File: config.mk
export PLATFORM = ihp-sg13g2
export DESIGN_NAME = icache_mt
export DESIGN_NICKNAME = d
export VERILOG_FILES = /design/src/rtl/icache_mt_pkg.sv /design/src/rtl/icache_rr_arb.sv /design/src/rtl/icache_mt.sv
export SDC_FILE = /design/constraint.sdc
export NUM_CORES = 1
export LEC_CHECK = 0
export BUFFER_PORTS_ARGS = -buffer_cell sg13g2_buf_2
export CAP_MARGIN = 20
export CORE_MARGIN = 20
export CORE_UTILIZATION = 25
export CTS_BUF_LIST = sg13g2_buf_4 sg13g2_buf_8 sg13g2_buf_16
export DETAILED_ROUTE_END_ITERATION = 7
export PLACE_DENSITY = 0.49
export SLEW_MARGIN = 20
export SYNTH_ARGS = -nofsm -noshare
export SYNTH_HDL_FRONTEND = slang
export SYNTH_HIERARCHICAL = 1
export SYNTH_SLANG_ARGS = --single-unit
File: constraint.sdc
create_clock -name clk -period 6.8 [get_ports clk]
set_clock_uncertainty 0.15 [all_clocks]
set_input_delay 1.36 -clock clk [delete_from_list [all_inputs] [get_ports clk]]
set_output_delay 1.36 -clock clk [all_outputs]
set_load 0.1 [all_outputs]
File: src/rtl/icache_mt_pkg.sv
`default_nettype none
// ============================================================================
// Module   : icache_mt_pkg
// Purpose  : Shared widths, slowmem timing, miss-FSM encoding and the log2
//            helper used to derive the cache index width.
// Ports    : none (package)
// Revision : 1.0 - initial release
// ============================================================================
package icache_mt_pkg;

    localparam int ADDR_W   = 16;   // default fetch/slowmem address width
    localparam int WORD_W   = 16;   // default instruction word width
    localparam int MEMDELAY = 4;    // nominal slowmem latency in cycles

    typedef enum logic [1:0] {
        ST_IDLE = 2'd0,
        ST_REQ  = 2'd1,
        ST_WAIT = 2'd2
    } miss_state_e;

    // Ceiling log2 for elaboration-time constants (v >= 1).
    function automatic int clog2i(input int v);
        int r;
        r = 0;
        for (int i = 0; i < 31; i++) begin
            if ((1 << i) < v) begin
                r = i + 1;
            end
        end
        return r;
    endfunction

endpackage
`default_nettype wire

File: src/rtl/icache_rr_arb.sv
`default_nettype none
// ============================================================================
// Module   : icache_rr_arb
// Purpose  : Round-robin picker. Grants the first requester at or after the
//            pointer, wrapping around, and returns the pointer just past it.
// Ports    : req_i      - request vector, one bit per thread
//            ptr_i      - current round-robin pointer
//            grant_o    - one-hot grant (all zero when nothing requests)
//            any_o      - at least one request present
//            next_ptr_o - grant index + 1 mod NPID (ptr_i when idle)
// Revision : 1.0 - initial release
// ============================================================================
module icache_rr_arb #(
    parameter int NPID = 2,
    parameter int PW   = 1
) (
    input  logic [NPID-1:0] req_i,
    input  logic [PW-1:0]   ptr_i,
    output logic [NPID-1:0] grant_o,
    output logic            any_o,
    output logic [PW-1:0]   next_ptr_o
);

    // Two ascending passes: first from the pointer to the top, then from
    // zero. The first hit across both passes is the round-robin winner.
    always_comb begin
        grant_o    = '0;
        any_o      = 1'b0;
        next_ptr_o = ptr_i;
        for (int i = 0; i < NPID; i++) begin
            if (!any_o && req_i[i] && (i >= int'(ptr_i))) begin
                grant_o[i] = 1'b1;
                any_o      = 1'b1;
                next_ptr_o = (i == NPID - 1) ? '0 : PW'(i + 1);
            end
        end
        for (int i = 0; i < NPID; i++) begin
            if (!any_o && req_i[i]) begin
                grant_o[i] = 1'b1;
                any_o      = 1'b1;
                next_ptr_o = (i == NPID - 1) ? '0 : PW'(i + 1);
            end
        end
    end

endmodule
`default_nettype wire

File: src/rtl/icache_mt.sv
`default_nettype none
// ============================================================================
// Module   : icache_mt
// Purpose  : Multi-thread direct-mapped instruction cache, one word per line.
//            Combinational per-thread hit lookup, one outstanding miss to a
//            read-only slowmem port, store snooping and global invalidate.
// Ports    : clk, reset (async, active-low)
//            pc/ir/hit          - per-thread fetch address, word, hit flag
//            inv_all            - clear every valid bit
//            snoop_we/addr/data - data-side store to keep lines coherent
//            strobe/rnotw/addr  - slowmem request (registered)
//            mfc/rdata          - slowmem completion and read data
// Revision : 1.0 - initial release
// ============================================================================
module icache_mt
    import icache_mt_pkg::*;
#(
    parameter int NPID  = 2,
    parameter int LINES = 8,
    parameter int AW    = ADDR_W,
    parameter int DW    = WORD_W
) (
    input  logic             clk,
    input  logic             reset,
    input  logic [NPID*AW-1:0] pc,
    output logic [NPID*DW-1:0] ir,
    output logic [NPID-1:0]  hit,
    input  logic             inv_all,
    input  logic             snoop_we,
    input  logic [AW-1:0]    snoop_addr,
    input  logic [DW-1:0]    snoop_data,
    output logic             strobe,
    output logic             rnotw,
    output logic [AW-1:0]    addr,
    input  logic             mfc,
    input  logic [DW-1:0]    rdata
);

    localparam int IW = clog2i(LINES);
    localparam int TW = AW - IW;
    localparam int PW = (NPID > 1) ? clog2i(NPID) : 1;

    // Line storage
    logic [LINES-1:0] valid_q;
    logic [TW-1:0]    tag_q  [LINES];
    logic [DW-1:0]    data_q [LINES];

    // Miss engine state
    miss_state_e   state_q, state_d;
    logic          strobe_q, strobe_d;
    logic [AW-1:0] addr_q, addr_d;
    logic [PW-1:0] rr_q, rr_d;
    logic          discard_q, discard_d;   // inv_all hit while miss pending
    logic          snpflag_q, snpflag_d;   // store to the miss address seen
    logic [DW-1:0] snpdata_q, snpdata_d;

    logic [NPID-1:0] w_grant;
    logic            w_any_miss;
    logic [PW-1:0]   w_rr_next;
    logic [AW-1:0]   w_sel_pc;
    logic            w_fill;
    logic [DW-1:0]   w_fill_data;
    logic            w_snoop_miss;
    logic            w_snoop_line;

    wire [IW-1:0] w_fidx = addr_q[IW-1:0];
    wire [TW-1:0] w_ftag = addr_q[AW-1:IW];
    wire [IW-1:0] w_sidx = snoop_addr[IW-1:0];
    wire [TW-1:0] w_stag = snoop_addr[AW-1:IW];

    // Per-thread combinational lookup
    for (genvar p = 0; p < NPID; p++) begin : g_port
        wire [AW-1:0] w_pc  = pc[p*AW +: AW];
        wire [IW-1:0] w_idx = w_pc[IW-1:0];
        assign hit[p]          = valid_q[w_idx] && (tag_q[w_idx] == w_pc[AW-1:IW]);
        assign ir[p*DW +: DW]  = data_q[w_idx];
    end

    icache_rr_arb #(
        .NPID (NPID),
        .PW   (PW)
    ) u_arb (
        .req_i      (~hit),
        .ptr_i      (rr_q),
        .grant_o    (w_grant),
        .any_o      (w_any_miss),
        .next_ptr_o (w_rr_next)
    );

    always_comb begin
        w_sel_pc = '0;
        for (int p = 0; p < NPID; p++) begin
            if (w_grant[p]) begin
                w_sel_pc = pc[p*AW +: AW];
            end
        end
    end

    assign w_snoop_miss = snoop_we && (snoop_addr == addr_q);
    assign w_snoop_line = snoop_we && valid_q[w_sidx] && (tag_q[w_sidx] == w_stag);

    // A store landing on the same edge as the fill supersedes the memory word
    // as well as any earlier captured store.
    assign w_fill_data = w_snoop_miss ? snoop_data :
                         (snpflag_q   ? snpdata_q  : rdata);

    always_comb begin
        state_d   = state_q;
        strobe_d  = 1'b0;
        addr_d    = addr_q;
        rr_d      = rr_q;
        discard_d = discard_q;
        snpflag_d = snpflag_q;
        snpdata_d = snpdata_q;
        w_fill    = 1'b0;
        case (state_q)
            ST_IDLE: begin
                if (w_any_miss) begin
                    addr_d    = w_sel_pc;
                    strobe_d  = 1'b1;
                    rr_d      = w_rr_next;
                    discard_d = 1'b0;
                    snpflag_d = 1'b0;
                    state_d   = ST_REQ;
                end
            end
            ST_REQ: begin
                state_d = ST_WAIT;
            end
            ST_WAIT: begin
                if (mfc) begin
                    w_fill  = !discard_q && !inv_all;
                    state_d = ST_IDLE;
                end
            end
            default: begin
                state_d = ST_IDLE;
            end
        endcase
        if (state_q != ST_IDLE) begin
            if (w_snoop_miss) begin
                snpflag_d = 1'b1;
                snpdata_d = snoop_data;
            end
            if (inv_all) begin
                discard_d = 1'b1;
            end
        end
    end

    always_ff @(posedge clk or negedge reset) begin
        if (!reset) begin
            state_q   <= ST_IDLE;
            strobe_q  <= 1'b0;
            addr_q    <= '0;
            rr_q      <= '0;
            discard_q <= 1'b0;
            snpflag_q <= 1'b0;
            snpdata_q <= '0;
        end else begin
            state_q   <= state_d;
            strobe_q  <= strobe_d;
            addr_q    <= addr_d;
            rr_q      <= rr_d;
            discard_q <= discard_d;
            snpflag_q <= snpflag_d;
            snpdata_q <= snpdata_d;
        end
    end

    always_ff @(posedge clk or negedge reset) begin
        if (!reset) begin
            valid_q <= '0;
        end else if (inv_all) begin
            valid_q <= '0;
        end else if (w_fill) begin
            valid_q[w_fidx] <= 1'b1;
        end
    end

    // Fill is written after the snoop so that a same-index fill with a
    // different tag replaces the line and the snoop is dropped.
    always_ff @(posedge clk) begin
        if (!inv_all) begin
            if (w_snoop_line) begin
                data_q[w_sidx] <= snoop_data;
            end
            if (w_fill) begin
                tag_q[w_fidx]  <= w_ftag;
                data_q[w_fidx] <= w_fill_data;
            end
        end
    end

    assign strobe = strobe_q;
    assign addr   = addr_q;
    assign rnotw  = 1'b1;

endmodule
`default_nettype wire

==> results by group, run 1 <==
Timing
  • Fin. max-slew vios: 0
  • Post-layout min period: 5200 ps
  • Tightest slew margin relative to the limit: 71.4%
  • Highest attainable clock frequency: 192 MHz
  • Hold Fails Final Rpt: 0
  • Portion of the clock cycle consumed by the worst path in the final layout: 76.4%
  • Total of endpoints with negative setup slack in the final report: 0
  • Measured slew at the worst slew-check pin: 717 ps
  • Final TNS setup: 0 ps
  • Setup repair after global routing missed its margin: false
  • Final setup slack of the worst path: 1600 ps
  • Pins over their fanout limit: 0

Logic synthesis
  • Most frequent cells after synthesis: dfrbpq_1 (278), mux2_1 (209), nor2_1 (206), a221oi_1 (136), buf_1 (134)
  • Number of instances in the synthesized netlist: 1,838
  • Register area share after synthesis: 39.2%
  • Post-synthesis cell area: 0.0348 sq mm
  • Most used flip-flop cell after synthesis: dfrbpq_1
  • Most numerous cell in the Yosys netlist: dfrbpq_1
  • Top cell type by total area after synthesis: dfrbpq_1
  • Post-synthesis average cell area: 18.9 sq um
  • Area share of the largest cell type after synthesis: 39.2%
  • Flop and latch count out of synthesis: 278
  • Leading post-synthesis cells by cell area: dfrbpq_1 (39%), mux4_1 (14%), mux2_1 (11%)
  • Number of warnings issued by yosys: 4
  • Count of unique library cells instantiated by Yosys: 33

Final layout
  • Area delta synth->final: 11.8%
  • Fin nets: 2,328
  • Antenna cells: 0
  • Fraction of layout cells with a size suffix above 1: 8.90%
  • Filler instances: 9,050

Floorplanning
  • Area enclosed by the die boundary: 0.170 sq mm
  • Top-level port count: 137
  • Initial core utilization: 25.4%
  • Tapcells inserted: 0
  • DIE HEIGHT: 413 um
  • Area of the core region: 0.137 sq mm
  • Floorplan die width: 413 um
  • Cell row count: 97

Flow run
  • Max_cap viols: 0

Route
  • Via/cell ratio: 7.05
  • Drt wl/cell: 44.1 um
  • Detail Route Antenna Nets: 0
  • Number of vias after detailed routing: 15,900
  • Aggregate routed wire length: 99.2 mm
  • Number of DRC violations after detailed-routing iteration 0: 1,085
  • Remaining DRCs: 0
  • Drt pass-1 iters: 5

GRT
  • Via count of the first global-routing pass: 16,100
  • Gr ovfl total: 0
  • Largest net degree at the start of global routing: 9
  • GRT Total Usage: 7.43%
  • Global-route wire length before repair: 141 mm
  • Number of antenna violations at the first check in global routing: 0

Clock network
  • Quantity of gates resized following cts: 0
  • Worst skew pair latency: 290 ps
  • Post-CTS Setup Repair Bufs: 0
  • H-tree Lvls: 3
  • Clock tree from TritonCTS: built
  • Num Clock Sinks: 278
  • Clock tree buffer depth: 3
  • Number of hold-repair buffers added at the cts stage: 0
  • Number of buffers inserted during clock tree synthesis: 45
  • Clock tree root driver cell: buf_16
  • Clock input transition at the sequential cells of the worst setup and hold paths: 30 ps

Critical path
  • Max stage delay cell, worst path: buf_1
  • Critical path type: input port to primary output
  • R2R Setup Slk: 3700 ps
  • Worst Path Max Fanout: 8
  • Required @ worst endpoint: 5290 ps
  • Worst path max stage delay: 400 ps
  • Kind of start point of the critical path: input port
  • Data arrival at the endpoint of the critical path: 3690 ps
  • Type of element capturing the critical path: primary output
  • Most Frequent Cell on Critical Path: buf_2
  • Cell breakdown of the critical path: buf_2, buf_1, buf_2, buf_2, buf_1, buf_1, mux4_1, mux2_1, buf_2

Power
  • Cell Pwr Density: 138 mW/mm^2
  • Total power: 5.35 mW
  • Leakage power summed over all cells: 6300 nW
  • Worst-case vdd ir drop: 0.00231 V

Placement
  • DP HPWL: 78.6 mm
  • IO Port Bufs: 135
  • Setup WS pre-CTS: 1610 ps
  • Global placer's final weighted congestion: 0.512

Worst hold path
  • Worst min-delay path category: flip-flop to flip-flop

Status
  • Status: finished, final reports clean
-- layer usage --
metal   global-route usage, %  wire (um)  up-vias  part of all wire, %
Metal1                      -          -     7686                    -
Metal4                  0.235       3960       11                  4.0
Metal3                   12.6      46700      508                   47
Metal2                   17.4      48400     7649                   49
Metal5                 0.0238        191        -                 0.19
-- critical path, delay by kind of cell --
kind	cells	cell delay (ps)
buffers and inverters	7	1860
muxes	2	460
-- stage by stage --
| step | cells | instance area, sq um | util, % | hold WS, ps |
|---|---|---|---|---|
| floorplan | 2070 | 36400 | - | 136 |
| global placement | 2196 | 36500 | 26.8 | 154 |
| detailed placement | 2196 | 36500 | 26.8 | 160 |
| CTS | 2248 | 38800 | 28.4 | 168 |
| global route | 2248 | 38800 | 28.4 | 177 |
| finish | 2248 | 38800 | 28.4 | 167 |
-- power by group --
group	total (mW)	switching [mW]	internal [mW]
combinational	1.03	0.588	0.437
clock	1.65	0.562	1.08
sequential	2.68	0.169	2.51
total	5.35	1.32	4.03
-- cells by family (layout without fill, tap and decap cells) --
| family | Yosys count | count (layout) | synth area share, % |
|---|---|---|---|
| AO/OA/AOI/OAI | 396 | 396 | 12.7 |
| flip-flops | 278 | 278 | 39.2 |
| XOR/XNOR | 56 | 56 | 2.34 |
| multiplexers | 335 | 335 | 24.7 |
| buffers and inverters | 298 | 476 | 8.95 |
| AND/OR/NAND/NOR | 474 | 474 | 12.1 |
| other | 1 | 233 | 0.0209 |
-- cell type report --
cell class	instances	area (sq um)	share of cell area (%)
repair buffers	359	2860	7.36
flip-flops and latches	278	13600	35.1
inverters	65	357	0.920
tie cells	233	1690	4.35
multi-input cells	1261	18000	46.4
clock buffers	51	2290	5.90
clock inverters	1	5.44	0.0140
-- final timing paths --
| kind | startpoint | depth (start not counted) | to |
|---|---|---|---|
| worst min register to register | snpdata_q[11] | 1 | snpdata_q[11] |
| min in group asynchronous | reset | 1 | snpdata_q[4] |
| worst min-delay path | snpdata_q[11] | 1 | snpdata_q[11] |
| worst max register to register | tag_q[3][8] | 9 | data_q[1][8] |
| worst max-delay path | pc[18] | 9 | ir[26] |
| max in group asynchronous | reset | 4 | addr[3] |
-- sequential cells by signal (all words and copies together), names as in the netlist --
register,flops
addr,16
data_q,128
discard_q,1
rr_q,1
snpdata_q,16
snpflag_q,1
state_q,2
strobe,1
tag_q,104
valid_q,8
-- layout by cell type, fill, tap and decap left out --
cell type	synthesis	layout
dfrbpq_1	278	278
buf_2	50	139
nand3_1	17	17
xnor2_1	34	34
buf_1	134	220
inv_2	2	2
xor2_1	22	22
tiehi	1	233
nor4_1	6	6
inv_1	63	64
nand2b_1	34	34
and4_1	4	4
a22oi_1	17	17
buf_8	17	1
a21o_1	14	14
and2_1	17	17
nand4_1	12	12
nor3_1	16	16
buf_16	15	50
nand2_1	52	52
and3_1	6	6
mux2_1	209	209
or3_1	3	3
o21ai_1	98	98
nor2_1	206	206
a221oi_1	136	136
a21oi_1	131	131
mux4_1	126	126
or2_1	17	17
nor2b_1	28	28
nand3b_1	48	48
nor4_2	8	8
(Power assumes the default switching activity.)
==> inputs of run 2 (changes only) <==
--- a/config.mk
+++ b/config.mk
@@ -5,6 +5,7 @@
 export SDC_FILE = /design/constraint.sdc
 export NUM_CORES = 1
 export LEC_CHECK = 0
+export ABC_AREA = 1
 export BUFFER_PORTS_ARGS = -buffer_cell sg13g2_buf_2
 export CAP_MARGIN = 20
 export CORE_MARGIN = 20
==> constraint.sdc (replaced) <==
create_clock -name clk -period 4.95 [get_ports clk]
set_clock_uncertainty 0.15 [all_clocks]
set_input_delay 0.99 -clock clk [delete_from_list [all_inputs] [get_ports clk]]
set_output_delay 0.99 -clock clk [all_outputs]
set_load 0.1 [all_outputs]
==> results by group, run 2 <==
Status
  • Status: finished, final reports clean

Floorplanning
  • Tapcells inserted: 0 (unchanged)
  • Area of the core region: 0.147 sq mm (+7.9%)
  • Top-level port count: 137 (unchanged)
  • Initial core utilization: 25.4% (-0.093 points)
  • Floorplan die width: 427 um (+3.3%)
  • Cell row count: 101 (+4.1%)
  • DIE HEIGHT: 427 um (+3.3%)
  • Area enclosed by the die boundary: 0.182 sq mm (+6.7%)

Placement
  • Global placer's final weighted congestion: 0.519 (+1.5%)
  • Area post-placement: 0.0392 sq mm (+7.2%)
  • IO Port Bufs: 135 (unchanged)
  • DP HPWL: 96.3 mm (+22%)

Final layout
  • Fraction of layout cells with a size suffix above 1: 10.8% (+1.9 points)
  • Most common library cell in the layout ignoring fill and taps: nand2_1
  • Fin nets: 3,509 (+51%)
  • Area of all placed cells without fillers: 0.0414 sq mm (+6.6%)
  • Antenna cells: 0 (unchanged)
  • Area delta synth->final: 10.9%
  • Largest register by flop count: data_q
  • Max reg flops: 128 (unchanged)
  • Commonest cells after routing, fill and taps aside: nand2_1 (811), nand3_1 (384), o21ai_1 (350), buf_1 (316), dfrbpq_1 (278)
  • Largest regs: data_q (128), tag_q (104)

GRT
  • Metal3 track demand over resource: 13.5% (+0.93 points)
  • Metal4 track utilization from global routing: 0.144% (-0.091 points)
  • Metal2 Usage GRT: 19.4% (+2.0 points)
  • Via count of the first global-routing pass: 20,700 (+29%)
  • Number of antenna violations at the first check in global routing: 1 (+1)
  • Gr ovfl total: 0 (unchanged)
  • Global-route wire length before repair: 165 mm (+17%)
  • GRT Total Usage: 8.13% (+0.69 points)
  • Largest net degree at the start of global routing: 9 (unchanged)
  • Most Used Layer, Global Route: Metal2

Route
  • Via/cell ratio: 6.31 (-11%)
  • Aggregate routed wire length: 118 mm (+19%)
  • Number of vias after detailed routing: 21,600 (+36%)
  • Drt pass-1 iters: 4 (-1)
  • Remaining DRCs: 0 (unchanged)
  • Drt wl/cell: 34.4 um (-22%)
  • Detail Route Antenna Nets: 0 (unchanged)
  • Number of DRC violations after detailed-routing iteration 0: 1,460 (+35%)

Logic synthesis
  • Leading post-synthesis cells by cell area: dfrbpq_1 (36%), nand2_1 (16%), nand3_1 (9.3%)
  • Post-synthesis cell area: 0.0374 sq mm (+7.5%)
  • Post-synthesis xor/xnor area fraction: 0.816% (-1.5 points)
  • Compound-cell area share of the yosys netlist: 17.0% (+4.3 points)
  • Area share of the largest cell type after synthesis: 36.5% (-2.7 points)
  • Flop and latch count out of synthesis: 278 (unchanged)
  • Most numerous cell in the Yosys netlist: nand2_1
  • Post-synthesis average cell area: 12.5 sq um (-34%)
  • Number of instances in the synthesized netlist: 2,984 (+62%)
  • Most used flip-flop cell after synthesis: dfrbpq_1
  • Simple-Gate Fraction of Synth Area: 33.5% (+21 points)
  • Register area share after synthesis: 36.5% (-2.7 points)
  • Count of unique library cells instantiated by Yosys: 34 (+3.0%)
  • Post-synthesis mux area share: 0.0486% (-25 points)
  • Largest family of logic cells by synthesized area: simple AND/OR/NAND/NOR gates
  • Number of warnings issued by yosys: 4 (unchanged)
  • Most frequent cells after synthesis: nand2_1 (811), nand3_1 (384), o21ai_1 (350), dfrbpq_1 (278), a21oi_1 (240)
  • Top cell type by total area after synthesis: dfrbpq_1

Critical path
  • Required @ worst endpoint: 3810 ps (-1480 ps)
  • Launching instance or port of the critical path: pc[18]
  • Cell breakdown of the critical path: buf_2, buf_2, buf_2, buf_1, buf_2, buf_1, buf_1, buf_1, buf_1, nand2_1, o21ai_1, a21oi_1, a22oi_1, buf_2
  • Kind of cell adding the most delay to the critical path: buffers and inverters
  • Reg2Reg Depth: 10 (+1)
  • Critical register-to-register path startpoint: addr[11]
  • Type of element capturing the critical path: primary output
  • Critical path type: input port to primary output
  • Worst path max stage delay: 250 ps (-150 ps)
  • Kind of start point of the critical path: input port
  • Cell depth of the worst setup path: 14 (+5)
  • Worst Path Max Fanout: 8 (unchanged)
  • Reg2Reg Capture Point: data_q[7][10]
  • R2R Setup Slk: 2300 ps (-1400 ps)
  • Termination of the worst setup path: ir[19]
  • Worst path bufs/invs: 10 (+3)
  • Data arrival at the endpoint of the critical path: 3040 ps (-650 ps)
  • Max stage delay cell, worst path: buf_2

Timing
  • Final TNS setup: 0 ps (unchanged)
  • Measured slew at the worst slew-check pin: 712 ps (-5.19 ps)
  • Pins over their fanout limit: 0 (unchanged)
  • Total of endpoints with negative setup slack in the final report: 0 (unchanged)
  • Hold Fails Final Rpt: 0 (unchanged)
  • Tightest slew margin relative to the limit: 71.6% (+0.21 points)
  • Highest attainable clock frequency: 239 MHz
  • Fin. max-slew vios: 0 (unchanged)
  • Post-layout min period: 4180 ps
  • Setup repair after global routing missed its margin: false
  • Portion of the clock cycle consumed by the worst path in the final layout: 84.5%

Flow run
  • Max_cap viols: 0 (unchanged)

Clock network
  • Quantity of gates resized following cts: 0 (unchanged)
  • Number of hold-repair buffers added at the cts stage: 0 (unchanged)
  • Number of buffers inserted during clock tree synthesis: 44 (-2.2%)
  • Post-CTS Setup Repair Bufs: 0 (unchanged)
  • Clock input transition at the sequential cells of the worst setup and hold paths: 20 ps (about the same)
  • Clock tree from TritonCTS: built
  • Clock tree root driver cell: buf_16
  • H-tree Lvls: 3 (unchanged)
  • Num Clock Sinks: 278 (unchanged)
  • Clock tree buffer depth: 3 (unchanged)
  • Worst skew pair latency: 280 ps (about the same)

Power
  • Cell Pwr Density: 210 mW/mm^2 (+52%)
  • Worst-case vdd ir drop: 0.0125 V (+440%)
  • Leakage power summed over all cells: 6720 nW (+6.7%)

Worst hold path
  • Hold path depth: 2 (+1)
  • Worst min-delay path category: flip-flop to flip-flop
## run 2: report_power, final
group | switching (mW) | total (mW) | internal (mW)
logic | 1.48 | 2.09 | 0.613
registers | 0.471 | 4.38 | 3.91
clock network | 0.769 | 2.22 | 1.44
total | 2.72 | 8.69 | 5.97
## run 2: cell type report
type / instances / area (sq um)
tie cells: 233 / 1690
flip-flops and latches: 278 / 13600
inverters: 196 / 1130
clock inverters: 1 / 7.26
repair buffers: 457 / 3570
multi-input cells: 2214 / 19200
clock buffers: 49 / 2220
fillers: 10400 / 106000
## run 2: per-layer routing
metal	up-vias	wire, um	part of all wire [%]
Metal5	-	29	0.025
Metal4	2	6520	5.5
Metal3	746	53600	45
Metal2	10200	57900	49
Metal1	10700	-	-
## run 2: logic make-up (layout without fill, tap and decap cells)
| group | count (synthesis) | in the layout |
|---|---|---|
| other cells | 1 | 233 |
| mux | 1 | 1 |
| simple gates | 1512 | 1512 |
| flops | 278 | 278 |
| xor+xnor | 21 | 21 |
| compound gates | 680 | 680 |
| buf+inv | 491 | 703 |
## run 2: worst reg2reg max path: cells and delay by family, from the launching register on
| kind | cells | stage delay, ps |
|---|---|---|
| xor+xnor | 1 | 280 |
| buf+inv | 2 | 540 |
| flops | 1 | 330 |
| simple gates | 7 | 1220 |
## run 2: how the worst min path moves through the flow
stage | startpoint | to | slack [ps]
final | snpdata_q[15] | snpdata_q[15] | 140
after global routing | snpdata_q[8] | snpdata_q[8] | 150
after CTS | snpdata_q[3] | snpdata_q[3] | 140
after detailed placement | snpdata_q[3] | snpdata_q[3] | 130
after global placement | snpdata_q[15] | snpdata_q[15] | 130
after floorplan | snpdata_q[0] | snpdata_q[0] | 120
## run 2: per-stage QoR
step           util (%)  cells  power, mW  hold slack [ps]  worst slack, ps
6_report           28.1   3428       8.69              135              767
5_1_grt            28.1   3428       9.07              152              604
4_1_cts            28.1   3428       8.71              138              825
3_5_place_dp       26.6   3378       6.49              130              832
3_3_place_gp       26.6   3378       6.50              129              807
2_1_floorplan         -   3216       5.72              116              799
==> inputs of run 3 (changes only) <==
==> constraint.sdc (replaced) <==
create_clock -name clk -period 4.3 [get_ports clk]
set_clock_uncertainty 0.15 [all_clocks]
set_input_delay 0.86 -clock clk [delete_from_list [all_inputs] [get_ports clk]]
set_output_delay 0.86 -clock clk [all_outputs]
set_load 0.1 [all_outputs]
==> results by group, run 3 (same netlist as run 2, synthesis figures left out) <==
Route
  • Via/cell ratio: 6.23 (-1.2%)
  • Drt wl/cell: 34.3 um (-0.35%)
  • Remaining DRCs: 0 (unchanged)
  • Aggregate routed wire length: 119 mm (+0.73%)
  • Drt pass-1 iters: 5 (+1)
  • Detail Route Antenna Nets: 0 (unchanged)
  • Number of vias after detailed routing: 21,600 (-0.097%)
  • Number of DRC violations after detailed-routing iteration 0: 1,456 (-0.27%)
  • Post-route Metal2 wirelength: 57.0 mm (-1.5%)
  • Routed length on Metal3: 54.0 mm (+0.75%)
  • Routed wl Metal4: 7.73 mm (+19%)

Power
  • Part of the power in combinational logic: 24.2% (about the same)
  • Leakage power summed over all cells: 6710 nW (-0.23%)
  • Worst-case vdd ir drop: 0.0124 V (-0.50%)
  • Net Switching: 3.10 mW (+14%)
  • Cell Pwr Density: 239 mW/mm^2 (+14%)
  • Proportion of total power due to net switching: 31.1% (-0.22 points)
  • Sequential power share: 50.3% (about the same)
  • Clock share of power: 25.5% (about the same)
  • Internal power of the cells: 6.87 mW (+15%)

Timing
  • Fin. max-slew vios: 0 (unchanged)
  • Pins over their fanout limit: 0 (unchanged)
  • Total of endpoints with negative setup slack in the final report: 0 (unchanged)
  • Post-layout min period: 3750 ps
  • Tightest slew margin relative to the limit: 81.6% (+9.9 points)
  • Highest attainable clock frequency: 267 MHz
  • Setup repair after global routing missed its margin: false
  • Portion of the clock cycle consumed by the worst path in the final layout: 87.2%
  • Hold Fails Final Rpt: 0 (unchanged)
  • Final TNS setup: 0 ps (unchanged)
  • Measured slew at the worst slew-check pin: 462 ps (-249 ps)

Floorplanning
  • Area enclosed by the die boundary: 0.182 sq mm (unchanged)
  • Initial core utilization: 25.4% (unchanged)
  • DIE HEIGHT: 427 um (unchanged)
  • Area of the core region: 0.147 sq mm (unchanged)
  • Cell row count: 101 (unchanged)
  • Floorplan die width: 427 um (unchanged)
  • Tapcells inserted: 0 (unchanged)
  • Top-level port count: 137 (unchanged)

Final layout
  • Combined area of the multi-input logic cells: 0.0192 sq mm (unchanged)
  • Filler instances: 10,300 (-0.47%)
  • Antenna cells: 0 (unchanged)
  • Fin nets: 3,546 (+1.1%)
  • Most common library cell in the layout ignoring fill and taps: nand2_1
  • Max reg flops: 128 (unchanged)
  • Post-layout util: 28.3% (+0.20 points)
  • Commonest cells after routing, fill and taps aside: nand2_1 (811), nand3_1 (384), o21ai_1 (350), buf_1 (343), dfrbpq_1 (278)
  • Largest regs: data_q (128), tag_q (104)
  • Reg area: 0.0136 sq mm (unchanged)
  • Largest register by flop count: data_q
  • Area delta synth->final: 11.7%
  • Fraction of layout cells with a size suffix above 1: 11.0% (+0.17 points)

Critical path
  • Worst Path Max Fanout: 8 (unchanged)
  • R2R Setup Slk: 1610 ps (-690 ps)
  • Kind of start point of the critical path: input port
  • Data arrival at the endpoint of the critical path: 2740 ps (-300 ps)
  • Critical register-to-register path startpoint: addr[1]
  • Type of element capturing the critical path: primary output
  • Critical path type: input port to primary output
  • Reg2Reg Capture Point: data_q[2][7]
  • Reg2Reg Depth: 15 (+5)
  • Required @ worst endpoint: 3290 ps (-520 ps)

Clock network
  • Clock tree root driver cell: buf_16
  • Num Clock Sinks: 278 (unchanged)
  • Clock tree from TritonCTS: built
  • Quantity of gates resized following cts: 0 (unchanged)
  • Number of hold-repair buffers added at the cts stage: 0 (unchanged)
  • Clock tree buffer depth: 3 (unchanged)
  • Post-CTS Setup Repair Bufs: 0 (unchanged)
  • Number of buffers inserted during clock tree synthesis: 44 (unchanged)
  • Clock input transition at the sequential cells of the worst setup and hold paths: 20 ps (about the same)
  • H-tree Lvls: 3 (unchanged)
  • Worst skew pair latency: 280 ps (about the same)

Worst hold path
  • Hold path depth: 2 (unchanged)
  • Worst hold start: snpdata_q[11]
  • Capture endpoint of the worst hold path: snpdata_q[11]
  • Worst min-delay path category: flip-flop to flip-flop

GRT
  • Largest net degree at the start of global routing: 9 (unchanged)
  • Number of antenna violations at the first check in global routing: 0 (-1)
  • GRT Total Usage: 8.20% (+0.070 points)
  • Via count of the first global-routing pass: 20,500 (-0.65%)
  • Gr ovfl total: 0 (unchanged)
  • Global-route wire length before repair: 167 mm (+0.67%)

Placement
  • IO Port Bufs: 135 (unchanged)
  • Global placer's final weighted congestion: 0.520 (about the same)
  • DP HPWL: 97.3 mm (+1.0%)

Status
  • Status: finished, final reports clean

Flow run
  • Max_cap viols: 0 (unchanged)
[run 3: cell types whose count changed in the layout (fill, tap and decap cells not counted), sizes merged]
cell / previous run / this run
buf: 506 / 543
[run 3: metal layers]
layer   global-route usage (%)  vias up  part of all wire, %
Metal5                       0        -                 0.12
Metal4                   0.451       19                  6.5
Metal3                    13.6      791                   45
Metal2                    19.3    10000                   48
Metal1                       -    10700                    -
[run 3: worst max-delay path, stage by stage]
cell,delay [ps]
buf_2,90
buf_1,160
buf_2,160
buf_1,190
buf_1,160
buf_1,170
buf_1,190
buf_1,190
nand2_1,80
o21ai_1,50
a21oi_1,80
a22oi_1,100
buf_2,250
[run 3: power by group through the flow]
stage	logic, mW	clock network (mW)	registers [mW]
after global placement	2.40	0	5.06
after global routing	2.66	2.67	5.09
after CTS	2.42	2.56	5.02
after detailed placement	2.41	0	5.05
final	2.42	2.54	5.02
after floorplan	1.55	0	5.04
[run 3: worst max-delay path by stage]
stage	startpoint	end	slack [ps]	cells after the start
after floorplan	pc[2]	addr[0]	280	19
after global placement	pc[2]	ir[3]	580	13
after detailed placement	pc[2]	ir[3]	590	13
after CTS	pc[2]	ir[3]	580	13
after global routing	pc[2]	ir[3]	380	13
final	pc[2]	ir[3]	550	13
[run 3: layout make-up]
type / count / share of cell area, %
Clock inverter: 1 / 0.0174
Tie cell: 233 / 4.05
Multi-Input combinational cell: 2214 / 46.0
Timing Repair Buffer: 494 / 9.28
Sequential cell: 278 / 32.7
Clock buffer: 49 / 5.33
Inverter: 196 / 2.71
[run 3: stage by stage]
stage / area (sq um) / hold slack (ps) / setup slack [ps] / power [mW] / instances
4_1_cts: 41700 / 138 / 582 / 10.0 / 3465
3_3_place_gp: 39500 / 128 / 578 / 7.46 / 3415
5_1_grt: 41700 / 149 / 380 / 10.4 / 3465
6_report: 41700 / 138 / 551 / 9.98 / 3465
3_5_place_dp: 39500 / 130 / 591 / 7.46 / 3415
2_1_floorplan: 39000 / 116 / 279 / 6.59 / 3216
